`src/rtl/mem_stage.sv`:
```
// Memory-access stage downstream of execute: ALU results pass through, LW/SW run a data-memory req/ack transaction.
// Latency: 1 cycle for non-memory ops and misaligned rejects, 2+ cycles for LW/SW (1 accept cycle + N REQ cycles).
// Backpressure: stall holds upstream from the accept cycle until the cycle the transaction ends (ack or timeout).
//
// Ports:
//   clk, rst                  clock (rising edge), synchronous active-high reset
//   in_valid, op, regcData,   execute-stage result bundle
//   regcAddr, regcWrite,
//   memAddr, memData
//   stall                     combinational hold for upstream stages
//   mem_req, mem_we,          data-memory request port (req/ack handshake)
//   mem_addr, mem_wdata,
//   mem_rdata, mem_ack
//   wb_valid, wb_data,        write-back bundle (wb_valid is a 1-cycle pulse)
//   wb_addr, wb_we
//   err                       1-cycle pulse on misaligned access or memory timeout

module mem_stage #(
  parameter logic [5:0]  OP_LW   = 6'b100011,
  parameter logic [5:0]  OP_SW   = 6'b101011,
  parameter int unsigned TIMEOUT = 16
) (
  input  logic        clk,
  input  logic        rst,
  input  logic        in_valid,
  input  logic [5:0]  op,
  input  logic [31:0] regcData,
  input  logic [4:0]  regcAddr,
  input  logic        regcWrite,
  input  logic [31:0] memAddr,
  input  logic [31:0] memData,
  output logic        stall,
  output logic        mem_req,
  output logic        mem_we,
  output logic [31:0] mem_addr,
  output logic [31:0] mem_wdata,
  input  logic [31:0] mem_rdata,
  input  logic        mem_ack,
  output logic        wb_valid,
  output logic [31:0] wb_data,
  output logic [4:0]  wb_addr,
  output logic        wb_we,
  output logic        err
);

  typedef enum logic {
    S_IDLE = 1'b0,
    S_REQ  = 1'b1
  } state_t;

  // TIMEOUT == 0 disables the abort; the counter then simply free-runs while in REQ.
  localparam bit          HAS_TO  = (TIMEOUT != 0);
  localparam logic [31:0] TO_LAST = HAS_TO ? 32'(TIMEOUT - 1) : 32'd0;

  state_t      r_state;
  state_t      w_next;

  logic [31:0] r_cnt;
  logic [31:0] r_mem_addr;
  logic [31:0] r_mem_wdata;
  logic [4:0]  r_rd_addr;
  logic        r_rd_we;
  logic        r_is_sw;

  logic        r_wb_valid;
  logic [31:0] r_wb_data;
  logic [4:0]  r_wb_addr;
  logic        r_wb_we;
  logic        r_err;

  logic        w_is_mem;
  logic        w_misalign;
  logic        w_accept;
  logic        w_timeout;

  assign w_is_mem   = (op == OP_LW) || (op == OP_SW);
  assign w_misalign = (memAddr[1:0] != 2'b00);
  assign w_accept   = (r_state == S_IDLE) && in_valid && w_is_mem && !w_misalign;
  // Only meaningful in REQ without ack; an ack in the same cycle wins.
  assign w_timeout  = HAS_TO && (r_cnt == TO_LAST);

  // ---------------------------------------------------------------------------
  // FSM: state register
  // ---------------------------------------------------------------------------
  always_ff @(posedge clk) begin
    if (rst) begin
      r_state <= S_IDLE;
    end else begin
      r_state <= w_next;
    end
  end

  // ---------------------------------------------------------------------------
  // FSM: next-state logic
  // ---------------------------------------------------------------------------
  always_comb begin
    w_next = r_state;
    case (r_state)
      S_IDLE: begin
        if (w_accept) begin
          w_next = S_REQ;
        end
      end
      S_REQ: begin
        if (mem_ack || w_timeout) begin
          w_next = S_IDLE;
        end
      end
      default: w_next = S_IDLE;
    endcase
  end

  // ---------------------------------------------------------------------------
  // FSM: outputs
  // ---------------------------------------------------------------------------
  always_comb begin
    stall   = 1'b0;
    mem_req = 1'b0;
    mem_we  = 1'b0;
    case (r_state)
      S_IDLE: begin
        // Hold upstream already in the accept cycle so the load/store bundle
        // is not overwritten before the request completes.
        stall = w_accept;
      end
      S_REQ: begin
        stall   = 1'b1;
        mem_req = 1'b1;
        mem_we  = r_is_sw;
      end
      default: ;
    endcase
  end

  // ---------------------------------------------------------------------------
  // Datapath: request latches, timeout counter and write-back bundle
  // ---------------------------------------------------------------------------
  always_ff @(posedge clk) begin
    if (rst) begin
      r_cnt       <= 32'd0;
      r_mem_addr  <= 32'd0;
      r_mem_wdata <= 32'd0;
      r_rd_addr   <= 5'd0;
      r_rd_we     <= 1'b0;
      r_is_sw     <= 1'b0;
      r_wb_valid  <= 1'b0;
      r_wb_data   <= 32'd0;
      r_wb_addr   <= 5'd0;
      r_wb_we     <= 1'b0;
      r_err       <= 1'b0;
    end else begin
      r_wb_valid <= 1'b0;
      r_err      <= 1'b0;
      case (r_state)
        S_IDLE: begin
          if (in_valid) begin
            if (!w_is_mem) begin
              r_wb_valid <= 1'b1;
              r_wb_data  <= regcData;
              r_wb_addr  <= regcAddr;
              r_wb_we    <= regcWrite;
            end else if (w_misalign) begin
              // Rejected without touching memory; data/addr keep old values.
              r_wb_valid <= 1'b1;
              r_wb_we    <= 1'b0;
              r_err      <= 1'b1;
            end else begin
              r_mem_addr  <= memAddr;
              r_mem_wdata <= memData;
              r_rd_addr   <= regcAddr;
              r_rd_we     <= regcWrite;
              r_is_sw     <= (op == OP_SW);
              r_cnt       <= 32'd0;
            end
          end
        end
        S_REQ: begin
          if (mem_ack) begin
            r_wb_valid <= 1'b1;
            r_cnt      <= 32'd0;
            if (r_is_sw) begin
              r_wb_we <= 1'b0;
            end else begin
              r_wb_data <= mem_rdata;
              r_wb_addr <= r_rd_addr;
              r_wb_we   <= r_rd_we;
            end
          end else if (w_timeout) begin
            r_wb_valid <= 1'b1;
            r_wb_we    <= 1'b0;
            r_err      <= 1'b1;
            r_cnt      <= 32'd0;
          end else begin
            r_cnt <= r_cnt + 32'd1;
          end
        end
        default: ;
      endcase
    end
  end

  assign mem_addr  = r_mem_addr;
  assign mem_wdata = r_mem_wdata;
  assign wb_valid  = r_wb_valid;
  assign wb_data   = r_wb_data;
  assign wb_addr   = r_wb_addr;
  assign wb_we     = r_wb_we;
  assign err       = r_err;

endmodule

```
`config.mk`:
```
export PLATFORM = ihp-sg13g2
export DESIGN_NAME = mem_stage
export DESIGN_NICKNAME = d
export VERILOG_FILES = /design/src/rtl/mem_stage.sv
export SDC_FILE = /design/constraint.sdc
export NUM_CORES = 1
export LEC_CHECK = 0
export BUFFER_PORTS_ARGS = -buffer_cell sg13g2_buf_2
export CAP_MARGIN = 20
export CORE_MARGIN = 20
export CORE_UTILIZATION = 55
export DETAILED_ROUTE_END_ITERATION = 6
export PLACE_DENSITY_LB_ADDON = 0.15
export REMOVE_ABC_BUFFERS = 1
export SLEW_MARGIN = 10
export SYNTH_ARGS = -nofsm -noshare
export SYNTH_HDL_FRONTEND = slang
export SYNTH_SLANG_ARGS = --single-unit
```
`constraint.sdc`:
```
create_clock -name clk -period 2.5 [get_ports clk]
set_input_delay 0.5 -clock clk [delete_from_list [all_inputs] [get_ports clk]]
set_output_delay 0.5 -clock clk [all_outputs]
set_load 0.03 [all_outputs]
```
==> qor.txt, run 1 <==
Status = finished with violations
Failing checks = max-fanout violations
Max Clk Rate = 0.492 GHz
Setup WS pre-CTS = 0.460 ns
Die ar. = 37,300 um^2
Filler instances = 956
Dpl hpwl = 25,400 um
Net Switching = 1.02 mW
Total number of vias = 6,754
Std-Cell Rows = 39
Pwr dens = 349 nW/um^2
RSZ-0062 raised after global routing = no
Leak = 409 nW
Final setup viols = 0
Placer Congestion = 0.621
Top cells by area, synth = dfrbpq_1, nand2_1, a21oi_1, mux2_1, nor2_1
Post-layout nets = 1,387
TritonCTS clock tree = built
CP Launch Type = primary input
Core Region = 22,500 um^2
Worst min path class = reg2reg
Clock Sinks = 144
Pins over their fanout limit = 1
Layout area overhead = 38.6%
Vias in the first global route = 6,919
Worst slew pin tran = 0.428 ns
Peak supply drop = 7820 uV
Setup bufs post-CTS = 0
H-tree lvl count = 5
Clock root cell = buf_8
Die W = 193 um
Drt first pass iters = 4
Detail Route Antenna Nets = 0
Worst relative slew slack = 0.829
Fin. max-slew vios = 0
WL Metal2 = 17,100 um
Metal3 WL = 14,000 um
Largest area contributor in the netlist = dfrbpq_1
Initial Util = 0.573
Internal = 5.22 mW
Setup Crit Path Kind = in2out
Synthesized flop and latch total = 144
TNS Setup = 0 ns
Required time worst endpoint = 2.00 ns
Sw frac = 0.164
Initial DRC count = 321
Cts bufs inserted = 49
Post-synthesis cell count = 788
Clk pin slew, worst setup/hold paths = 0.02 ns
Final worst setup slack = 0.466 ns
RR Startpoint = r_cnt[0]
I/O Pins = 251
Synthesized area per cell = 16.4 um^2
Metal4 wire length = 955 um
Antenna fix cells = 0
PortBufs = 250
Register area share after synthesis = 0.547
Vias per inst = 5.37
PostCTS Resize Cnt = 0
Worst Path Max Fanout = 7
Max Cap Viol = 0
Layout cell share with drive strength beyond 1 = 0.244
GRT overflow = 0
Clk_skew = 0.0244 ns
Final Cycle Share = 0.814
Clock group share of total power = 0.440
Hold Crit Depth = 1
Worst path arrival time = 1.53 ns
Minimum clock period = 2.03 ns
R2R Path End = r_cnt[15]
GRT Total Usage = 0.114
Final Hold Fails = 0
Worst-case reg-to-reg path depth = 7
Worst Hold Path EP = mem_addr[0]
Later-pin clock latency in the skew report = 0.39 ns
Post-CTS Hold Buffers = 0
Synth cell types = 30
Top cell type's share of synthesized area = 0.547
Worst R2R Setup Slack = 0.88 ns
Sequential Power Share = 0.511
Combinational share of power = 0.049
Die Span Y = 193 um
DRC viols = 0
Synthesized cell area = 12,900 um^2
CTS max path bufs = 3
Hold path start = mem_addr[0]
Initial antenna violation count = 0
Critical path endpoint category = output port
Post-Route WL = 32,100 um
TAP cells = 0
Largest net degree at the start of global routing = 17
Routed WL per cell = 25.5 um
Yosys warnings = 1
First-pass GRT wire length = 47,700 um
==> area by class of cell <==
| cell class | instances | area, um^2 | share of cell area |
|---|---|---|---|
| clock inverter | 16 | 87.1 | 0.00487 |
| clock buffer | 49 | 1500 | 0.0842 |
| timing repair buffer | 323 | 2820 | 0.158 |
| tie | 144 | 1050 | 0.0585 |
| inverter | 20 | 109 | 0.00609 |
| multi-input combinational | 561 | 5250 | 0.294 |
| sequential | 144 | 7050 | 0.395 |
==> how the worst max path moves through the flow <==
| stage | start | cells after the start | to | slack [ns] |
|---|---|---|---|---|
| finish | op[2] | 6 | stall | 0.47 |
| detailed placement | op[2] | 6 | stall | 0.46 |
| CTS | op[2] | 6 | stall | 0.46 |
| global placement | op[2] | 6 | stall | 0.49 |
| floorplan | r_state | 2 | stall | -0.20 |
| global route | op[2] | 6 | stall | 0.39 |
==> through the flow <==
stage	instance area (um^2)	util	instances	power, mW	hold slack (ns)
2_1_floorplan	13500	-	869	3.34	0.266
3_3_place_gp	16300	0.724	1192	3.50	0.265
3_5_place_dp	16300	0.724	1192	3.51	0.264
4_1_cts	17900	0.794	1257	6.25	0.271
5_1_grt	17900	0.794	1257	6.42	0.221
6_report	17900	0.794	1257	6.24	0.269
==> cell usage in the layout (no fill, tap or decap), drive strengths merged, types with 11 or more instances in the layout <==
cell type / Yosys / routed
a21oi: 88 / 88
o21ai: 25 / 25
nor2: 89 / 89
nand3: 26 / 26
dfrbpq: 144 / 144
mux2: 42 / 42
nand4: 11 / 11
nor3: 48 / 48
and2: 14 / 14
buf: 62 / 372
inv: 20 / 36
nand2: 155 / 155
nor4: 12 / 12
tiehi: 1 / 144
==> layer usage <==
metal | share of wire | track usage
Metal5 | 0.0014 | 0
Metal4 | 0.030 | 0.000965
Metal3 | 0.44 | 0.176
Metal2 | 0.53 | 0.291
==> power by group through the flow <==
stage                     logic [mW]  registers [mW]  clock network, mW
after floorplan               0.0930            3.25                  0
after global placement         0.295            3.21                  0
after detailed placement       0.300            3.21                  0
after CTS                      0.302            3.19               2.76
after global routing           0.334            3.19               2.90
final                          0.307            3.19               2.74
==> cells by family after synthesis <==
family                 synth area share
AND/OR/NAND/NOR                   0.256
flip-flops                        0.547
AO/OA/AOI/OAI                    0.0910
buffers and inverters            0.0450
multiplexers                     0.0591
XOR/XNOR                        0.00113
other                          0.000563
==> cell usage after synthesis <==
| master | count |
|---|---|
| and3_1 | 5 |
| a21oi_1 | 88 |
| nor2b_1 | 6 |
| inv_1 | 20 |
| dfrbpq_1 | 144 |
| or2_1 | 2 |
| and3_2 | 1 |
| nor3_1 | 48 |
| or3_1 | 9 |
| nand2_1 | 155 |
| o21ai_1 | 25 |
| nor4_2 | 2 |
| a221oi_1 | 4 |
| tiehi | 1 |
| nor4_1 | 10 |
| or4_1 | 4 |
| buf_2 | 3 |
| nand4_1 | 11 |
| xor2_1 | 1 |
| and4_1 | 3 |
| a21o_1 | 2 |
| nand2b_1 | 2 |
| nand3b_1 | 6 |
| mux2_1 | 42 |
| buf_8 | 1 |
| nand3_1 | 26 |
| a22oi_1 | 6 |
| nor2_1 | 89 |
| and2_1 | 14 |
| buf_1 | 58 |
==> state kept, by name (all words and copies together), names as in the netlist <==
name / flops
mem_addr: 32
r_cnt: 32
r_rd_we: 1
wb_addr: 5
wb_valid: 1
r_rd_addr: 5
mem_wdata: 32
r_is_sw: 1
wb_we: 1
r_state: 1
err: 1
wb_data: 32
==> worst max-delay path: stages <==
cell and delay (ns):
buf_2 0.06, nand2b_1 0.15, nor4_2 0.26, a21oi_1 0.31, inv_1 0.11, buf_2 0.14
Note: power is estimated with default switching activity, not from simulation.
==> inputs of run 2 (changes only) <==
CORE_UTILIZATION = 52   (was 55)
clock period = 2 ns   (was 2.5 ns; I/O delays follow)
==> run 2 against run 1 <==
Against the previous run: the run still ends with max-fanout violations unresolved; register-to-register slack got worse by 0.41 ns; hold slack got worse by 0.066 ns; wire length fell by 2.3%; sequential cell count did not move; die area rose by 4.6%; clock power rose by 26%; clock skew fell by 0.019 ns; sequential share of layout area barely moved; non-clock buffer count rose by 5; largest power group unchanged; highest routed layer is now Metal4.
==> qor.txt, run 2 (synthesis results as in run 1) <==
CP delay by family, top = buffers and inverters
Pwr dens = 436 nW/um^2
Placer Congestion = 0.639
Final Cycle Share = 0.941
CP Launch Type = flip-flop
Dpl hpwl = 25,100 um
Worst path arrival time = 1.48 ns
Final Hold Fails = 0
Initial Util = 0.543
Critical-path cell list = buf_1 > buf_1 > buf_1 > buf_2
First-pass GRT wire length = 46,700 um
Worst Path Max Fanout = 8
Fin. max-slew vios = 0
TAP cells = 0
CTS max path bufs = 3
Most frequent cells in the layout = buf_2, nand2_1, dfrbpq_1, tiehi, nor2_1
TritonCTS clock tree = built
Initial DRC count = 311
Status = finished with violations
Largest net degree at the start of global routing = 17
Core Region = 23,700 um^2
CP most frequent cell = buf_1
Pins over their fanout limit = 1
Total number of vias = 6,685
Clk pin slew, worst setup/hold paths = 0.03 ns
Layout cell share with drive strength beyond 1 = 0.243
PostCTS Resize Cnt = 0
H-tree lvl count = 5
Post-layout nets = 1,392
Fin Hold WS = 0.203 ns
Post-Route WL = 31,300 um
Detail Route Antenna Nets = 0
Drt first pass iters = 4
Die W = 197 um
CP bufs+invs = 4
Vias in the first global route = 6,870
Antenna fix cells = 0
GRT Total Usage = 0.105
Clock root cell = buf_8
Worst min path class = in2reg
I/O Pins = 251
Minimum clock period = 1.88 ns
Std-Cell Rows = 40
Cts bufs inserted = 49
Max stage delay on crit path = 0.25 ns
Later-pin clock latency in the skew report = 0.37 ns
Failing checks = max-fanout violations
PortBufs = 250
GRT overflow = 0
Post-CTS Hold Buffers = 0
RSZ-0062 raised after global routing = no
Critical path endpoint category = output port
Commonest non-fill, non-tap cell in the layout = buf_2
Worst relative slew slack = 0.843
Dpl cell area = 16,300 um^2
Final Power = 7.81 mW
Peak supply drop = 17,900 uV
Crit path max-delay cell type = dfrbpq_1
Layout area overhead = 38.8%
Initial antenna violation count = 0
Die ar. = 39,000 um^2
Worst slew pin tran = 0.394 ns
Final setup viols = 0
Clock Sinks = 144
Routed WL per cell = 24.8 um
DRC viols = 0
Setup bufs post-CTS = 0
Required time worst endpoint = 1.60 ns
Setup Crit Path Kind = reg2out
Fin util = 0.754
Fin area = 17,900 um^2
Clk_skew = 0.00555 ns
Max Cap Viol = 0
Max Clk Rate = 0.531 GHz
Vias per inst = 5.30
Die Span Y = 197 um
Leak = 475 nW
-- run 2: area by class of cell --
cell class,count,area [um^2]
clock buffer,49,1500
clock inverter,16,87.1
fill,1099,5840
inverter,20,109
multi-input combinational,561,5250
sequential,144,7050
tie,144,1050
timing repair buffer,328,2840
-- run 2: metal layers --
metal	up-vias	track usage	wire, um
Metal5	-	0	0
Metal4	0	0	607
Metal3	133	0.174	14500
Metal2	2979	0.255	16200
Metal1	3573	-	-
-- run 2: final timing paths --
| path | startpoint | end | slack [ns] | cells after the start |
|---|---|---|---|---|
| min reg2reg | mem_addr[1] | mem_addr[1] | 0.27 | 1 |
| min | memAddr[25] | mem_addr[25] | 0.20 | 3 |
| max reg2reg | r_cnt[8] | r_cnt[15] | 0.47 | 7 |
| max | r_state | mem_req | 0.12 | 4 |
-- run 2: report_power, final --
part / internal, mW / switching (mW)
Sequential: 3.97 / 0.0174
Combinational: 0.158 / 0.219
Clock: 2.39 / 1.05
-- run 2: tightest hold or removal path, delay by kind of cell --
family	cells	cell delay, ns
simple gates	1	0.03
compound gates	1	0.05
buf+inv	1	0.06
-- run 2: through the flow --
| step | setup TNS [ns] | worst slack, ns | cells |
|---|---|---|---|
| detailed placement | 0 | 0.188 | 1197 |
| CTS | 0 | 0.0861 | 1262 |
| floorplan | -44.29 | -0.616 | 869 |
| global placement | 0 | 0.212 | 1197 |
| finish | 0 | 0.118 | 1262 |
| global route | 0 | 0.0176 | 1262 |
==> inputs of run 3 (changes only) <==
CORE_MARGIN = 22   (was 20)
==> run 3 against run 2 <==
Against the previous run: the flow still finishes with violations (max-fanout violations); register-to-register slack worse by 0.13 ns; sequential share of layout area about the same; utilization down 1.8 points; global-route usage down 0.26 points; hold slack improved by 0.0014 ns; clock skew about the same; sequential power hardly changed; largest cell class unchanged.
==> qor.txt, run 3 (synthesis results as in run 1) <==
Worst Path Max Fanout = 8
GRT overflow = 0
H-tree lvl count = 5
Core Region = 24,300 um^2
Worst path arrival time = 1.45 ns
Setup Crit Path Kind = reg2out
Failing checks = max-fanout violations
Max stage delay on crit path = 0.33 ns
Worst relative slew slack = 0.886
Final Power = 7.79 mW
Worst min path class = in2reg
CP Launch Type = flip-flop
Minimum clock period = 1.85 ns
First-pass GRT wire length = 46,800 um
PortBufs = 250
Combinational share of power = 0.049
Placed cell count = 1,195
Layout cell share with drive strength beyond 1 = 0.244
Clk pin slew, worst setup/hold paths = 0.03 ns
Setup bufs post-CTS = 0
Initial Util = 0.530
Worst slew pin tran = 0.286 ns
Pwr dens = 435 nW/um^2
Placer Congestion = 0.609
Critical-path cell list = buf_2 > buf_1 > buf_1 > buf_2
Post-layout nets = 1,390
Final Cycle Share = 0.924
Max Clk Rate = 0.541 GHz
Crit path max-delay cell type = dfrbpq_1
Post-Layout Cell Count = 1,260
Net Switching = 1.27 mW
Drt first pass iters = 6
Max Cap Viol = 0
DRC viols = 0
Post-CTS Hold Buffers = 0
Detail Route Antenna Nets = 0
CP delay by family, top = buffers and inverters
CP bufs+invs = 4
Vias in the first global route = 6,832
Initial DRC count = 271
Clock Sinks = 144
Routed WL per cell = 25.2 um
Clock group share of total power = 0.440
CTS max path bufs = 3
Critical path endpoint category = output port
Vias per inst = 5.33
Most frequent cells in the layout = buf_2, nand2_1, dfrbpq_1, tiehi, nor2_1
Later-pin clock latency in the skew report = 0.37 ns
Die ar. = 40,600 um^2
Clk_skew = 0.00517 ns
Total number of vias = 6,710
Final setup viols = 0
Dpl hpwl = 25,300 um
Fin. max-slew vios = 0
PostCTS Resize Cnt = 0
Leak = 517 nW
Internal = 6.52 mW
Initial antenna violation count = 0
Antenna fix cells = 0
Layout area overhead = 38.8%
Std-Cell Rows = 41
Largest net degree at the start of global routing = 17
Final Hold Fails = 0
Pins over their fanout limit = 1
TritonCTS clock tree = built
Sw frac = 0.164
Cts bufs inserted = 49
Fin area = 17,900 um^2
Status = finished with violations
GRT Total Usage = 0.103
Clock root cell = buf_8
I/O Pins = 251
RSZ-0062 raised after global routing = no
Required time worst endpoint = 1.60 ns
Commonest non-fill, non-tap cell in the layout = buf_2
Dpl cell area = 16,300 um^2
Post-Route WL = 31,700 um
Peak supply drop = 11,400 uV
Sequential Power Share = 0.511
TAP cells = 0
Die Span Y = 201 um
Die W = 201 um
run 3: cell count changes in the layout (fill, tap and decap cells not counted), sizes merged:
| cell | change |
|---|---|
| buf | -2 |
run 3: routing by layer:
layer	share of wire	wire, um	track usage
Metal4	0.025	790	0.00279
Metal3	0.45	14200	0.165
Metal5	0	0	0
Metal2	0.53	16700	0.253
run 3: final timing paths:
path                                   from            end  slack [ns]  cells after the start
worst min-delay path            memAddr[21]   mem_addr[21]        0.20                      3
worst max-delay path                r_state        mem_req        0.15                      4
worst min register to register  mem_addr[1]    mem_addr[1]        0.27                      1
worst max register to register      r_state  mem_wdata[16]        0.34                      8
run 3: worst min-delay path: stages:
cell     delay (ns)
buf_2          0.06
nand2_1        0.03
a21oi_1        0.05
run 3: through the flow:
stage                     TNS (ns)  utilization  setup slack [ns]  hold WS (ns)
final                            0        0.736             0.153         0.205
after global placement           0        0.670             0.246         0.265
after CTS                        0        0.736            0.0932         0.182
after floorplan             -44.29            -            -0.616         0.266
after detailed placement         0        0.670             0.175         0.266
after global routing             0        0.736            0.0392         0.183
run 3: power groups by stage:
| stage | Sequential [mW] | Clock, mW | Combinational [mW] |
|---|---|---|---|
| after floorplan | 4.06 | 0 | 0.116 |
| after global placement | 4.01 | 0 | 0.370 |
| after CTS | 3.98 | 3.45 | 0.376 |
| final | 3.98 | 3.43 | 0.379 |
| after detailed placement | 4.01 | 0 | 0.374 |
| after global routing | 3.98 | 3.60 | 0.414 |
run 3: cell type report:
class	instances	area, um^2
Timing Repair Buffer	326	2840
Fill cell	1122	6430
Multi-Input combinational cell	561	5250
Tie cell	144	1050
Clock buffer	49	1500
Clock inverter	16	87.1
Inverter	20	109
Sequential cell	144	7050
